**src/rtl/log_uart_dumper.sv**
```systemverilog
// log_uart_dumper: reads N consecutive log entries from the access-log BRAM
// and streams each one MSB-first as bytes over a valid/ready interface.
`default_nettype none

module log_uart_dumper #(
  parameter int ADDR_WIDTH = 10,
  parameter int DATA_WIDTH = 24
) (
  input  logic                  clk,
  input  logic                  rst,
  input  logic                  start,
  input  logic [ADDR_WIDTH-1:0] base_addr,
  input  logic [ADDR_WIDTH:0]   count,
  input  logic                  abort,
  output logic                  busy,
  output logic                  done,
  output logic                  aborted,
  output logic [ADDR_WIDTH-1:0] log_addr,
  output logic                  log_rd,
  input  logic [DATA_WIDTH-1:0] log_data,
  input  logic                  log_data_valid,
  output logic [7:0]            tx_data,
  output logic                  tx_valid,
  input  logic                  tx_ready
);

  localparam int NB    = DATA_WIDTH / 8;
  localparam int IDX_W = (NB > 1) ? $clog2(NB) : 1;

  localparam logic [IDX_W-1:0]   C_IDX_LAST = IDX_W'(NB - 1);
  localparam logic [ADDR_WIDTH:0] C_DEPTH   = {1'b1, {ADDR_WIDTH{1'b0}}};
  localparam logic [ADDR_WIDTH:0] C_ONE     = (ADDR_WIDTH + 1)'(1);

  localparam logic [2:0] S_IDLE    = 3'd0;
  localparam logic [2:0] S_RD_REQ  = 3'd1;
  localparam logic [2:0] S_RD_WAIT = 3'd2;
  localparam logic [2:0] S_SEND    = 3'd3;
  localparam logic [2:0] S_NEXT    = 3'd4;
  localparam logic [2:0] S_FINISH  = 3'd5;

  logic [2:0]            state_q,     state_d;
  logic [ADDR_WIDTH-1:0] addr_q,      addr_d;
  logic [ADDR_WIDTH:0]   rem_q,       rem_d;
  logic [DATA_WIDTH-1:0] entry_q,     entry_d;
  logic [IDX_W-1:0]      idx_q,       idx_d;
  logic                  abort_pend_q, abort_pend_d;
  logic                  by_abort_q,  by_abort_d;
  logic                  busy_q,      busy_d;
  logic                  done_q,      done_d;
  logic                  aborted_q,   aborted_d;
  logic                  log_rd_q,    log_rd_d;
  logic                  tx_valid_q,  tx_valid_d;
  logic [7:0]            tx_data_q,   tx_data_d;

  logic                  w_abort;
  logic                  w_xfer;
  logic [ADDR_WIDTH:0]   w_count_clamped;
  logic [7:0]            w_byte_sel;

  assign w_count_clamped = (count > C_DEPTH) ? C_DEPTH : count;
  assign w_abort         = abort | abort_pend_q;
  assign w_xfer          = tx_valid_q & tx_ready;

  always_comb begin
    state_d      = state_q;
    addr_d       = addr_q;
    rem_d        = rem_q;
    entry_d      = entry_q;
    idx_d        = idx_q;
    abort_pend_d = abort_pend_q | abort;
    by_abort_d   = by_abort_q;

    case (state_q)
      S_IDLE: begin
        // abort is not sampled here, even when it coincides with start
        abort_pend_d = 1'b0;
        by_abort_d   = 1'b0;
        if (start) begin
          addr_d  = base_addr;
          rem_d   = w_count_clamped;
          state_d = (w_count_clamped == '0) ? S_FINISH : S_RD_REQ;
        end
      end
      S_RD_REQ: begin
        if (w_abort) begin
          state_d    = S_FINISH;
          by_abort_d = 1'b1;
        end else begin
          state_d = S_RD_WAIT;
        end
      end
      S_RD_WAIT: begin
        if (w_abort) begin
          state_d    = S_FINISH;
          by_abort_d = 1'b1;
        end else if (log_data_valid) begin
          entry_d = log_data;
          idx_d   = C_IDX_LAST;
          state_d = S_SEND;
        end
      end
      S_SEND: begin
        // an abort only takes effect once the byte on the bus has been taken
        if (w_xfer) begin
          if (w_abort) begin
            state_d    = S_FINISH;
            by_abort_d = 1'b1;
          end else if (idx_q == '0) begin
            state_d = S_NEXT;
          end else begin
            idx_d = idx_q - IDX_W'(1);
          end
        end
      end
      S_NEXT: begin
        rem_d  = rem_q - C_ONE;
        addr_d = addr_q + ADDR_WIDTH'(1);
        if (w_abort) begin
          state_d    = S_FINISH;
          by_abort_d = 1'b1;
        end else if (rem_q == C_ONE) begin
          state_d = S_FINISH;
        end else begin
          state_d = S_RD_REQ;
        end
      end
      S_FINISH: begin
        abort_pend_d = 1'b0;
        state_d      = S_IDLE;
      end
      default: begin
        abort_pend_d = 1'b0;
        state_d      = S_IDLE;
      end
    endcase
  end

  always_comb begin
    w_byte_sel = '0;
    for (int b = 0; b < NB; b++) begin
      if (idx_d == IDX_W'(b)) begin
        w_byte_sel = entry_d[8*b +: 8];
      end
    end
  end

  // Outputs are decoded from the next state so they are plain flops.
  always_comb begin
    busy_d     = (state_d != S_IDLE);
    done_d     = (state_d == S_FINISH);
    aborted_d  = (state_d == S_FINISH) & by_abort_d;
    log_rd_d   = (state_d == S_RD_REQ);
    tx_valid_d = (state_d == S_SEND);
    tx_data_d  = (state_d == S_SEND) ? w_byte_sel : tx_data_q;
  end

  always_ff @(posedge clk or posedge rst) begin
    if (rst) begin
      state_q      <= S_IDLE;
      addr_q       <= '0;
      rem_q        <= '0;
      entry_q      <= '0;
      idx_q        <= '0;
      abort_pend_q <= 1'b0;
      by_abort_q   <= 1'b0;
      busy_q       <= 1'b0;
      done_q       <= 1'b0;
      aborted_q    <= 1'b0;
      log_rd_q     <= 1'b0;
      tx_valid_q   <= 1'b0;
      tx_data_q    <= '0;
    end else begin
      state_q      <= state_d;
      addr_q       <= addr_d;
      rem_q        <= rem_d;
      entry_q      <= entry_d;
      idx_q        <= idx_d;
      abort_pend_q <= abort_pend_d;
      by_abort_q   <= by_abort_d;
      busy_q       <= busy_d;
      done_q       <= done_d;
      aborted_q    <= aborted_d;
      log_rd_q     <= log_rd_d;
      tx_valid_q   <= tx_valid_d;
      tx_data_q    <= tx_data_d;
    end
  end

  assign busy     = busy_q;
  assign done     = done_q;
  assign aborted  = aborted_q;
  assign log_addr = addr_q;
  assign log_rd   = log_rd_q;
  assign tx_valid = tx_valid_q;
  assign tx_data  = tx_data_q;

endmodule

`default_nettype wire

```
**config.mk**
```make
export PLATFORM = ihp-sg13g2
export DESIGN_NAME = log_uart_dumper
export DESIGN_NICKNAME = d
export VERILOG_FILES = /design/src/rtl/log_uart_dumper.sv
export SDC_FILE = /design/constraint.sdc
export NUM_CORES = 1
export LEC_CHECK = 0
export BUFFER_PORTS_ARGS = -buffer_cell sg13g2_buf_1
export CAP_MARGIN = 20
export CORE_MARGIN = 30
export CORE_UTILIZATION = 60
export CTS_CLUSTER_SIZE = 5
export DETAILED_ROUTE_END_ITERATION = 10
export PLACE_DENSITY = 0.87
export SLEW_MARGIN = 20
export SYNTH_ARGS = -nofsm -noshare
export SYNTH_HDL_FRONTEND = slang
export SYNTH_SLANG_ARGS = --single-unit
export TNS_END_PERCENT = 30
```
**constraint.sdc**
```tcl
create_clock -name clk -period 3.7 [get_ports clk]
set_input_delay 1.11 -clock clk [delete_from_list [all_inputs] [get_ports clk]]
set_output_delay 1.11 -clock clk [all_outputs]
set_load 0.1 [all_outputs]
```
Yosys cells after proc, flatten, opt, wreduce, memory -nomap -nowiden. Cells that the tools add are included.

Bits in registers: 65. Input bits: 51. Output and inout port bits: 23. Logic and storage cells: 72.

Reduce and logical (&&, ||, !) cells: 9. Magnitude comparators: 1. Add/subtract/negate cells: 3. Multiplexer cells: 32. Equal/unequal tests: 11. Bitwise logic cells: 3.

Operators with widths (number): $mux W24 (3); $mux W3 (10); $mux W8 (3); $mux W11 (2); $pmux W11 S2 (1); $pmux W10 S2 (1); $pmux W3 S5 (1); $eq A11 B1 Y1 const B (1); $gt A11 B11 Y1 const B (1); $logic_not A11 Y1 (1); $sub A11 B1 Y11 const B (1); $add A10 B1 Y10 const B (1); $mux W10 (1); $mux W2 (5); $eq A3 B2 Y1 const B (3); $eq A3 B1 Y1 const B (2); $eq A3 B3 Y1 const B (2); $logic_not A2 Y1 (2); $pmux W2 S2 (1); $reduce_or A4 Y1 (1); $logic_not A3 Y1 (1); $mux W1 (3); $pmux W1 S3 (1); $reduce_bool A3 Y1 (1); other kinds (9) (10).

Logic depth before layout (Yosys ltp). Gate-level depths: netlist of run 1.

Word-level depth: 9. Depth in mapped cells: 9. Gate-level depth less buffers: 6.

Worst setup path before layout of run 1. Ideal clock, no wire load.

Path kind: input -> register. Start: input port log_data_valid. End: register tx_data_q[5], in the netlist tx_data[5]. Arrival: 2.065 ns. Setup slack: 1.509 ns. Data required time: 3.574 ns. Library setup time: 0.126 ns. Buffers on the path: 1. Cell stages on the path: 7. Path through: nand3b_1 > nor2_2 > buf_8 > mux2_2 > nor2b_2 > or3_1 > mux2_1.

Elaborated cells between the ends (all ways): 16. Those cells by class: 3 x eq/ne; 12 x mux; 1 x reduce/logical.

RTL lines: start: declaration (RTL line 21) `input logic log_data_valid,`; $mux W24 (RTL line 96) `end else if (log_data_valid) begin`; $mux W24 (RTL line 93) `if (w_abort) begin`; $mux W24 (RTL line 73) `case (state_q)`; net entry_d[21] (RTL line 44) `logic [DATA_WIDTH-1:0] entry_q, entry_d;`; $mux W8 (RTL line 141) `if (idx_d == IDX_W'(b)) begin`; end signal: assignment (RTL line 185) `tx_data_q <= tx_data_d;`; end: declaration (RTL line 53) `logic [7:0] tx_data_q, tx_data_d;`.

The timed path passes the listed nets, and every way through them passes these cells. A chain may end at the register's enable or synchronous reset.

Worst setup path in the final report of run 1.
Start: input port log_data_valid. End: register tx_data_q[6], in the netlist tx_data[6].

The elaborated chain is that of the path after synthesis.

==> results.yml, run 1 <==
worst_setup_path:
  critPathSlowestCell: "buf_1"
  reg2reg_from: "state_q[0]"
  regToRegSetupSlack_ps: 2030
  r2r-end: "tx_data[6]"
  crit_cells: 8
  critPathRequiredTime_ps: 3920
  crit_top_cell: "buf_1"
  endpoint_kind: "flip-flop"
  start_kind: "primary input"
  cp_num_buf_inv: 2
  cp_top_family: "simple AND/OR/NAND/NOR gates"
  critPathKind: "primary input to flip-flop"
  arrival_ps: 2420
  cp_slowest_stage_delay_ps: 260
  crit_chain: "buf_1, nand3b_1, nor2_2, buf_1, mux2_2, nor2b_2, or3_1, mux2_1"
  path_max_fanout: 8
  rr_worst_depth: 8
timing:
  fin_crit_ps: 2209
  tightest_slew_ps: 517.4
  drv_fanout: 1
  fin_skew_ps: 4.289
  rsz0062_at_grt: "no"
  finalCritPeriodShare: 0.5971
  setup_tns_ps: 0
  final-hold-violation-count: 0
  setup_violations: 0
  drv_slew: 0
  clock.fmax_mhz: 452.7
  max_slew_margin: 0.7936
grt:
  grt_pass1_wl_mm: 20.77
  grt_max_degree: 17
  antenna_found_initial: 0
  gr-usage-metal4: 0.001189
  track_usage: 0.07032
  grt.overflow.total: 0
  use_metal2: 0.1784
  top_usage_layer: "Metal2"
  grt_pass1_vias: 3078
  metal3_usage: 0.1094
floorplan:
  io_pins: 74
  start_util: 0.6118
  die_x_microns: 163.4
  fp.coreArea_sq_um: 10480
  tap-cell-count: 0
  rows: 27
  die_area_sq_um: 26700
  die_h_microns: 163.4
drt:
  dr_total_vias: 3180
  ant_nets: 0
  first_pass_iters: 4
  routed_wl_mm: 13.58
  wire_per_inst_microns: 27.48
  vias_per_cell: 6.437
  drt_iter0_markers: 195
  drcViolationCount: 0
cts:
  clock_path_buffers: 2
  h-tree-depth: 4
  cts-buffers-inserted: 17
  clk_latency_ps: 330
  clock-sinks: 65
  post-cts-setup-buffers: 0
  path_clk_slew_ps: 30
  cts_tree: "built"
  cts-resized-gates: 0
  ctsHoldBuffers: 0
  cts_root_buf: "buf_4"
layout:
  fin_nets: 532
  drive_gt1_frac: 0.06073
  final_util: 0.7075
  area_delta_synth_final_pct: 15.64
  antenna_cells: 0
power:
  seq_power_share: 0.479
  p_sw_mw: 1.131
  finalPower_mw: 3.244
  p_int_mw: 2.112
  p_sw_frac: 0.3488
  ir_drop_mv: 5.803
  clkPwrFrac: 0.167
  p_leak_nw: 236.8
  combinationalPowerShare: 0.353
  power_density_nw_per_um2: 437.3
run_status:
  status: "complete, but fails checks"
  failed_checks: "max-fanout violations"
logic_synthesis:
  synthFlopType: "dfrbpq_1"
  yosysMostFrequentCell: "dfrbpq_1"
  syn_area_sq_um: 6414
  ys_ff_latch: 65
  syn-num-nets: 429
  yosys-top-cells-count: "65 x dfrbpq_1, 30 x mux2_1, 30 x nor2_1"
  synth_top_cell_by_area: "dfrbpq_1"
  synth_cells: 378
  synth_top_area_frac: 0.4965
  synth_area_leaders: "dfrbpq_1 50%, mux2_1 8.5%, a21oi_1 4.1%, o21ai_1 4.1%, nor2_1 3.4%"
  seq_area_frac_synth: 0.4965
  ys_types: 35
  synth_area_per_cell_sq_um: 16.97
  yosysWarnings: 1
worst_hold_path:
  hold-path-endpoint: "rem_q[9]"
  holdPathStages: 2
  hp-start: "rem_q[9]"
  hold_class: "flip-flop to flip-flop"
job:
  max-cap-violations: 0
place:
  port_buffers: 73
  routabilityCongestion: 0.5191
  hpwl_mm: 10.80
through the flow:
stage               hold WS [ps]  area (sq um)  std cells  setup slack (ps)
finish                     301.9          7417        494              1491
global route               315.4          7417        494              1425
CTS                        297.6          7417        494              1505
detailed placement         273.3          6944        462              1138
global placement           276.7          6944        462              1218
floorplan                  259.8          6414        378              1245
registers in the layout, summed over array words and instances, names as in the netlist:
signal and flops:
busy 1, log_rd 1, state_q 3, rem_q 11, done 1, by_abort_q 1, entry_q 24, log_addr 10
aborted 1, idx_q 2, abort_pend_q 1, tx_data 8, tx_valid 1
power by group through the flow:
stage                     logic, mW  clock network (mW)  registers, mW
final                          1.15               0.542           1.55
after global routing           1.22               0.578           1.58
after CTS                      1.15               0.552           1.55
after detailed placement       1.14                   0           1.56
after global placement         1.11                   0           1.55
after floorplan               0.595                   0           1.88
kinds of logic (layout without fill, tap and decap cells):
kind of cell    count (synthesis)  after routing  synth area share
simple gates                  159            159            0.2292
compound gates                 80             80            0.1224
flops                          65             65            0.4965
buf+inv                        38            154           0.05092
mux                            33             33           0.09421
xor+xnor                        3              3          0.006790
worst register-to-register path: stages, from the launching register on:
cell and delay, ps:
dfrbpq_1 220, buf_1 120, or3_1 180, nor2_2 170, buf_1 260, mux2_2 240, nor2b_2 90, or3_1 170
mux2_1 110
layout make-up:
| cell class | count | area (sq um) |
|---|---|---|
| clock buffer | 17 | 391.9 |
| clock inverter | 15 | 81.65 |
| fill | 478 | 3066 |
| inverter | 17 | 92.53 |
| multi-input combinational | 275 | 2903 |
| sequential | 65 | 3184 |
| timing repair buffer | 105 | 763.9 |
how the worst max path moves through the flow:
| stage | startpoint | end | slack, ps |
|---|---|---|---|
| 2_1_floorplan | rst | abort_pend_q | 1240 |
| 3_3_place_gp | log_data_valid | tx_data[6] | 1220 |
| 3_5_place_dp | log_data_valid | tx_data[6] | 1140 |
| 4_1_cts | log_data_valid | tx_data[7] | 1510 |
| 5_1_grt | log_data_valid | tx_data[7] | 1430 |
| 6_report | log_data_valid | tx_data[6] | 1490 |
routing by layer:
metal,share of wire,vias to the layer above,routed length [microns]
Metal1,-,1600,-
Metal2,0.51,1474,6968
Metal3,0.45,104,6067
Metal4,0.039,2,531
Metal5,0.00066,-,9
cells in the final DEF, fill, tap and decap left out, types with 2 or more instances in the layout:
| cell | count |
|---|---|
| mux2_1 | 30 |
| a21o_1 | 3 |
| xnor2_1 | 2 |
| nor2_2 | 2 |
| inv_1 | 32 |
| a22oi_1 | 15 |
| o21ai_1 | 29 |
| a21oi_1 | 29 |
| nand3b_1 | 8 |
| dfrbpq_1 | 65 |
| nand2b_1 | 6 |
| or2_1 | 5 |
| a221oi_1 | 3 |
| buf_8 | 16 |
| nor2_1 | 30 |
| or3_1 | 12 |
| nor2b_1 | 16 |
| buf_1 | 104 |
| nor4_1 | 4 |
| nor3_1 | 13 |
| mux2_2 | 3 |
| nand3_1 | 22 |
| and2_1 | 6 |
| nand2_1 | 26 |
| nor2b_2 | 3 |
(Power assumes the default switching activity.)
==> run 2, diff against run 1 <==
Settings changed: ABC_AREA from default to 1, CORE_UTILIZATION 60 to 50, PLACE_DENSITY 0.87 to 0.78.
Clock period 3.7 ns to 1.9 ns, I/O delays scaled along.
==> run 2 against run 1 <==
Against the previous run:
- the flow still finishes with violations (max-fanout violations)
- critical endpoint is now tx_data[3]
- die area up 9.4%
- critical path type unchanged
- cell count up 12%
- clock power is 96% higher
- total power up 93%
- clock-buffer cell count stayed put
==> results.yml, run 2 <==
run_status:
  status: "complete, but fails checks"
  failed_checks: "max-fanout violations"
cts:
  clk_latency_ps: 330
  clock_path_buffers: 2
  post-cts-setup-buffers: 0
  cts_tree: "built"
  cts-buffers-inserted: 17
  ctsHoldBuffers: 0
  cts-resized-gates: 0
  cts_root_buf: "buf_4"
  h-tree-depth: 4
  path_clk_slew_ps: 30
  clock-sinks: 65
place:
  routabilityCongestion: 0.5198
  port_buffers: 73
  pre_cts_slack_ps: 66.44
  placedCellCount: 519
  place_area_sq_um: 6802
  hpwl_mm: 10.66
timing:
  setup_tns_ps: 0
  tightest_slew_ps: 438.7
  clock.fmax_mhz: 668.4
  fin_crit_ps: 1496
  setup_violations: 0
  drv_slew: 0
  fin_skew_ps: 3.956
  drv_fanout: 1
  finalWorstSetupSlack_ps: 404.0
  rsz0062_at_grt: "no"
  finalCritPeriodShare: 0.7874
  max_slew_margin: 0.8250
  final-hold-violation-count: 0
worst_setup_path:
  crit_top_cell: "buf_1"
  cp_top_family: "simple AND/OR/NAND/NOR gates"
  crit_chain: "buf_1, nor2_2, nand3_1, buf_1, buf_4, buf_1, o21ai_1, nand2_1, nand2_1, nor2_1, nor2b_2"
  path_max_fanout: 8
  cp_slowest_stage_delay_ps: 240
  critPathRequiredTime_ps: 2110
  start_kind: "primary input"
  cp_num_buf_inv: 4
  arrival_ps: 1710
  endpoint_kind: "flip-flop"
  critPathKind: "primary input to flip-flop"
  critPathSlowestCell: "nand3_1"
drt:
  ant_nets: 0
  first_pass_iters: 4
  vias_per_cell: 5.572
  routed_wl_mm: 12.93
  drcViolationCount: 0
  wire_per_inst_microns: 23.47
  drt_iter0_markers: 150
  dr_total_vias: 3070
layout:
  final_common_cell: "buf_1"
  drive_gt1_frac: 0.08711
  regMostFlops: "entry_q"
  final_util: 0.6012
  area_delta_synth_final_pct: 18.29
  multi_input_area_sq_um: 2457
  layout.cells.most_common_list: "101 x buf_1, 95 x nand2_1, 76 x inv_1, 65 x dfrbpq_1, 37 x o21ai_1"
  largest_reg_flops: 24
  regArea_sq_um: 3184
  fill_cells: 681
  design_area_sq_um: 7276
  antenna_cells: 0
  final_cells: 551
  fin_nets: 589
floorplan:
  die_area_sq_um: 29210
  rows: 29
  fp.coreArea_sq_um: 12100
  start_util: 0.5082
  io_pins: 74
  tap-cell-count: 0
  die_x_microns: 170.9
  die_h_microns: 170.9
job:
  max-cap-violations: 0
logic_synthesis:
  ys_types: 30
  synth_area_leaders: "dfrbpq_1 52%, nand2_1 11%, inv_1 5.5%, o21ai_1 5.5%, nand3_1 5.2%"
  seq_area_frac_synth: 0.5177
  synth_area_per_cell_sq_um: 14.51
  yosysMostFrequentCell: "nand2_1"
  synthFlopType: "dfrbpq_1"
  ys_ff_latch: 65
  yosys-top-cells-count: "95 x nand2_1, 65 x dfrbpq_1, 62 x inv_1"
  syn-num-nets: 475
  syn_area_sq_um: 6151
  synth_top_cell_by_area: "dfrbpq_1"
  synth_top_area_frac: 0.5177
  synth_cells: 424
  yosysWarnings: 1
power:
  seq_power_share: 0.473
  p_sw_mw: 2.258
  p_int_mw: 3.995
  p_leak_nw: 335.0
  p_sw_frac: 0.3611
  power_density_nw_per_um2: 859.6
  clkPwrFrac: 0.169
  ir_drop_mv: 6.627
  combinationalPowerShare: 0.357
grt:
  grt_pass1_vias: 3224
  grt.overflow.total: 0
  antenna_found_initial: 0
  track_usage: 0.06251
  grt_pass1_wl_mm: 20.40
  grt_max_degree: 17
worst_hold_path:
  hold_class: "flip-flop to flip-flop"
[run 2: changes by cell type in the layout (fill, tap and decap cells not counted), moves of 8 or more]
| cell | previous run | this run |
|---|---|---|
| o21ai_1 | 29 | 37 |
| a21oi_1 | 29 | 15 |
| or3_1 | 12 | 0 |
| nor2b_1 | 16 | 7 |
| nor3_1 | 13 | 5 |
| nand2_1 | 26 | 95 |
| mux2_1 | 30 | 1 |
| nand3_1 | 22 | 35 |
| inv_1 | 32 | 76 |
[run 2: through the flow]
stage / hold WS (ps) / power, mW
4_1_cts: 300.8 / 6.306
6_report: 300.7 / 6.254
3_5_place_dp: 289.3 / 5.232
2_1_floorplan: 274.4 / 4.709
5_1_grt: 312.5 / 6.604
3_3_place_gp: 285.2 / 5.166
[run 2: power by group through the flow]
| stage | clock network, mW | logic (mW) | registers, mW |
|---|---|---|---|
| after detailed placement | 0 | 2.25 | 2.98 |
| final | 1.06 | 2.23 | 2.96 |
| after CTS | 1.08 | 2.26 | 2.96 |
| after global placement | 0 | 2.20 | 2.97 |
| after floorplan | 0 | 1.02 | 3.69 |
| after global routing | 1.15 | 2.44 | 3.01 |
[run 2: layer usage]
layer | vias to the layer above | wire length, microns | GRT usage
Metal1 | 1643 | - | -
Metal5 | - | 22 | 0
Metal4 | 3 | 582 | 0
Metal2 | 1348 | 6964 | 0.1620
Metal3 | 76 | 5361 | 0.09543
[run 2: worst reg2reg max path: cells and delay by family (launching register included)]
family / cells / stage delay, ps
simple gates: 6 / 570
flops: 1 / 250
compound gates: 1 / 140
buf+inv: 3 / 390
[run 2: layout make-up]
class | count | area share
clock buffers | 17 | 0.05387
flip-flops and latches | 65 | 0.4377
multi-input cells | 283 | 0.3377
repair buffers | 107 | 0.1105
clock inverters | 15 | 0.01122
inverters | 64 | 0.04913
[run 2: final timing paths]
| path | end | slack, ps | from | cells after the start |
|---|---|---|---|---|
| min in group asynchronous | entry_q[0] | 490 | rst | 2 |
| max reg2reg | tx_data[3] | 460 | state_q[2] | 10 |
| max in group asynchronous | entry_q[23] | 890 | rst | 4 |
| min reg2reg | log_addr[4] | 300 | log_addr[4] | 2 |
| max | tx_data[3] | 400 | abort | 11 |
| min | log_addr[4] | 300 | log_addr[4] | 2 |
[run 2: logic make-up (layout without fill, tap and decap cells)]
kind of cell              after synthesis  after routing  share of synthesized area
muxes                                   1              1                   0.002950
and+or+nand+nor                       216            216                     0.2932
buffers and inverters                  76            203                    0.08290
DFF                                    65             65                     0.5177
AOI/OAI and AO/OA                      65             65                     0.1008
xor gates and xnor gates                1              1                   0.002360
==> run 3, diff against run 2 <==
Clock period 1.9 ns to 1.27 ns, I/O delays scaled along.
==> run 3 against run 2 <==
Against the previous run:
- the flow still finishes with violations (max-fanout violations)
- sequential cell count unchanged
- combinational power is 70% higher
- setup slack worse by 340 ps
- clock-buffer cell count unchanged
- via count up 7.3%
- total power up 57%
- routed wire length rose by 6.7%
- clock power rose by 50%
- critical path depth shrank 1
- register-to-register slack worse by 390 ps
==> results.yml, run 3 (synthesis results as in run 2) <==
run_status:
  status: "complete, but fails checks"
  failed_checks: "max-fanout violations"
cts:
  clk_latency_ps: 330
  cts_tree: "built"
  clock-sinks: 65
  cts-buffers-inserted: 17
  clock_path_buffers: 2
  cts_root_buf: "buf_4"
  ctsHoldBuffers: 0
  path_clk_slew_ps: 30
  h-tree-depth: 4
floorplan:
  tap-cell-count: 0
  die_area_sq_um: 29210
  die_x_microns: 170.9
  rows: 29
  start_util: 0.5082
  io_pins: 74
  die_h_microns: 170.9
  fp.coreArea_sq_um: 12100
worst_setup_path:
  crit_path_start: "state_q[0]"
  cp_top_family: "simple AND/OR/NAND/NOR gates"
  crit_top_cell: "nor2_2"
  path_max_fanout: 8
  endpoint_kind: "flip-flop"
  critPathSlowestCell: "dfrbpq_2"
  critPathKind: "flip-flop to flip-flop"
  critPathRequiredTime_ps: 1480
  crit_chain: "nand2_2, nor2_2, nand2_1, nor2b_1, nor2_2, buf_1, nand3_1, nand2_1, nor2_2, nor2b_2"
  arrival_ps: 1420
  start_kind: "flip-flop"
  cp_num_buf_inv: 1
  reg2reg_from: "state_q[0]"
  cp_slowest_stage_delay_ps: 200
layout:
  largest_reg_flops: 24
  final_util: 0.6411
  antenna_cells: 0
  final_common_cell: "buf_1"
  drive_gt1_frac: 0.1724
  design_area_sq_um: 7758
  layout.cells.most_common_list: "101 x buf_1, 89 x nand2_1, 75 x inv_1, 62 x dfrbpq_1, 37 x o21ai_1"
  area_delta_synth_final_pct: 26.14
  regMostFlops: "entry_q"
  fin_nets: 624
drt:
  routed_wl_mm: 13.80
  ant_nets: 0
  dr_total_vias: 3295
  first_pass_iters: 4
  drcViolationCount: 0
  drt_iter0_markers: 183
  vias_per_cell: 5.623
  wire_per_inst_microns: 23.54
timing:
  finalCritPeriodShare: 0.9477
  final-hold-violation-count: 0
  tightest_slew_ps: 277.7
  drv_fanout: 1
  finalWorstSetupSlack_ps: 66.39
  clock.fmax_mhz: 830.8
  fin_skew_ps: 6.407
  rsz0062_at_grt: "yes"
  drv_slew: 0
  max_slew_margin: 0.8892
  fin_crit_ps: 1204
  setup_violations: 0
power:
  ir_drop_mv: 9.149
  finalPower_mw: 9.826
  p_leak_nw: 318.9
  power_density_nw_per_um2: 1267
grt:
  grt.overflow.total: 0
  grt_max_degree: 17
  antenna_found_initial: 0
  track_usage: 0.06343
  grt_pass1_vias: 3265
  grt_pass1_wl_mm: 20.79
worst_hold_path:
  hp-start: "base_addr[4]"
  hold_class: "primary input to flip-flop"
place:
  pre_cts_slack_ps: -253.1
  place_area_sq_um: 7056
  hpwl_mm: 10.95
  routabilityCongestion: 0.5208
  port_buffers: 73
job:
  max-cap-violations: 0
run 3: changes by cell type in the layout (fill, tap and decap cells not counted), sizes merged:
cell	before	now
buf	124	159
run 3: final timing paths:
path / endpoint / cells past startpoint / slack (ps)
setup / recovery: tx_data[4] / 10 / 70
min in group asynchronous: idx_q[1] / 2 / 330
setup reg to reg: tx_data[4] / 10 / 70
hold / removal: log_addr[4] / 3 / 230
hold reg to reg: entry_q[12] / 2 / 300
max in group asynchronous: log_addr[3] / 4 / 570
run 3: metrics by stage:
stage,instances,hold WS [ps],setup TNS (ps)
after floorplan,424,274.4,-1273
after global placement,538,286.7,-1127
after detailed placement,538,292.6,-1535
after CTS,572,212.5,0
after global routing,586,209.3,-184.4
final,586,228.4,0
run 3: what timing repair did:
item,in CTS,in global routing
pin swaps,1,12
cloned,0,0
setup buffers,2,14
gates resized for setup,1,25
endpoints found under the setup margin,2,17
run 3: layout make-up:
| cell class | instances | area (sq um) |
|---|---|---|
| clock buffer | 17 | 391.9 |
| clock inverter | 15 | 81.65 |
| fill | 625 | 4344 |
| inverter | 64 | 359.3 |
| multi-input combinational | 283 | 2508 |
| sequential | 65 | 3190 |
| timing repair buffer | 142 | 1228 |
run 3: tightest hold or removal path, delay by kind of cell:
kind / cells / cell delay, ps
and+or+nand+nor: 1 / 30
buffers and inverters: 1 / 50
AOI/OAI and AO/OA: 1 / 60
run 3: layer usage:
metal,track usage,wire (microns),vias to the layer above
Metal5,0,2,-
Metal4,0.001394,654,2
Metal3,0.09531,5674,107
Metal2,0.1649,7465,1465
Metal1,-,-,1721
run 3: where the power goes:
group	switching, mW	internal [mW]	total, mW
clock	0.609	0.983	1.59
sequential	0.342	4.11	4.45
combinational	2.56	1.22	3.78
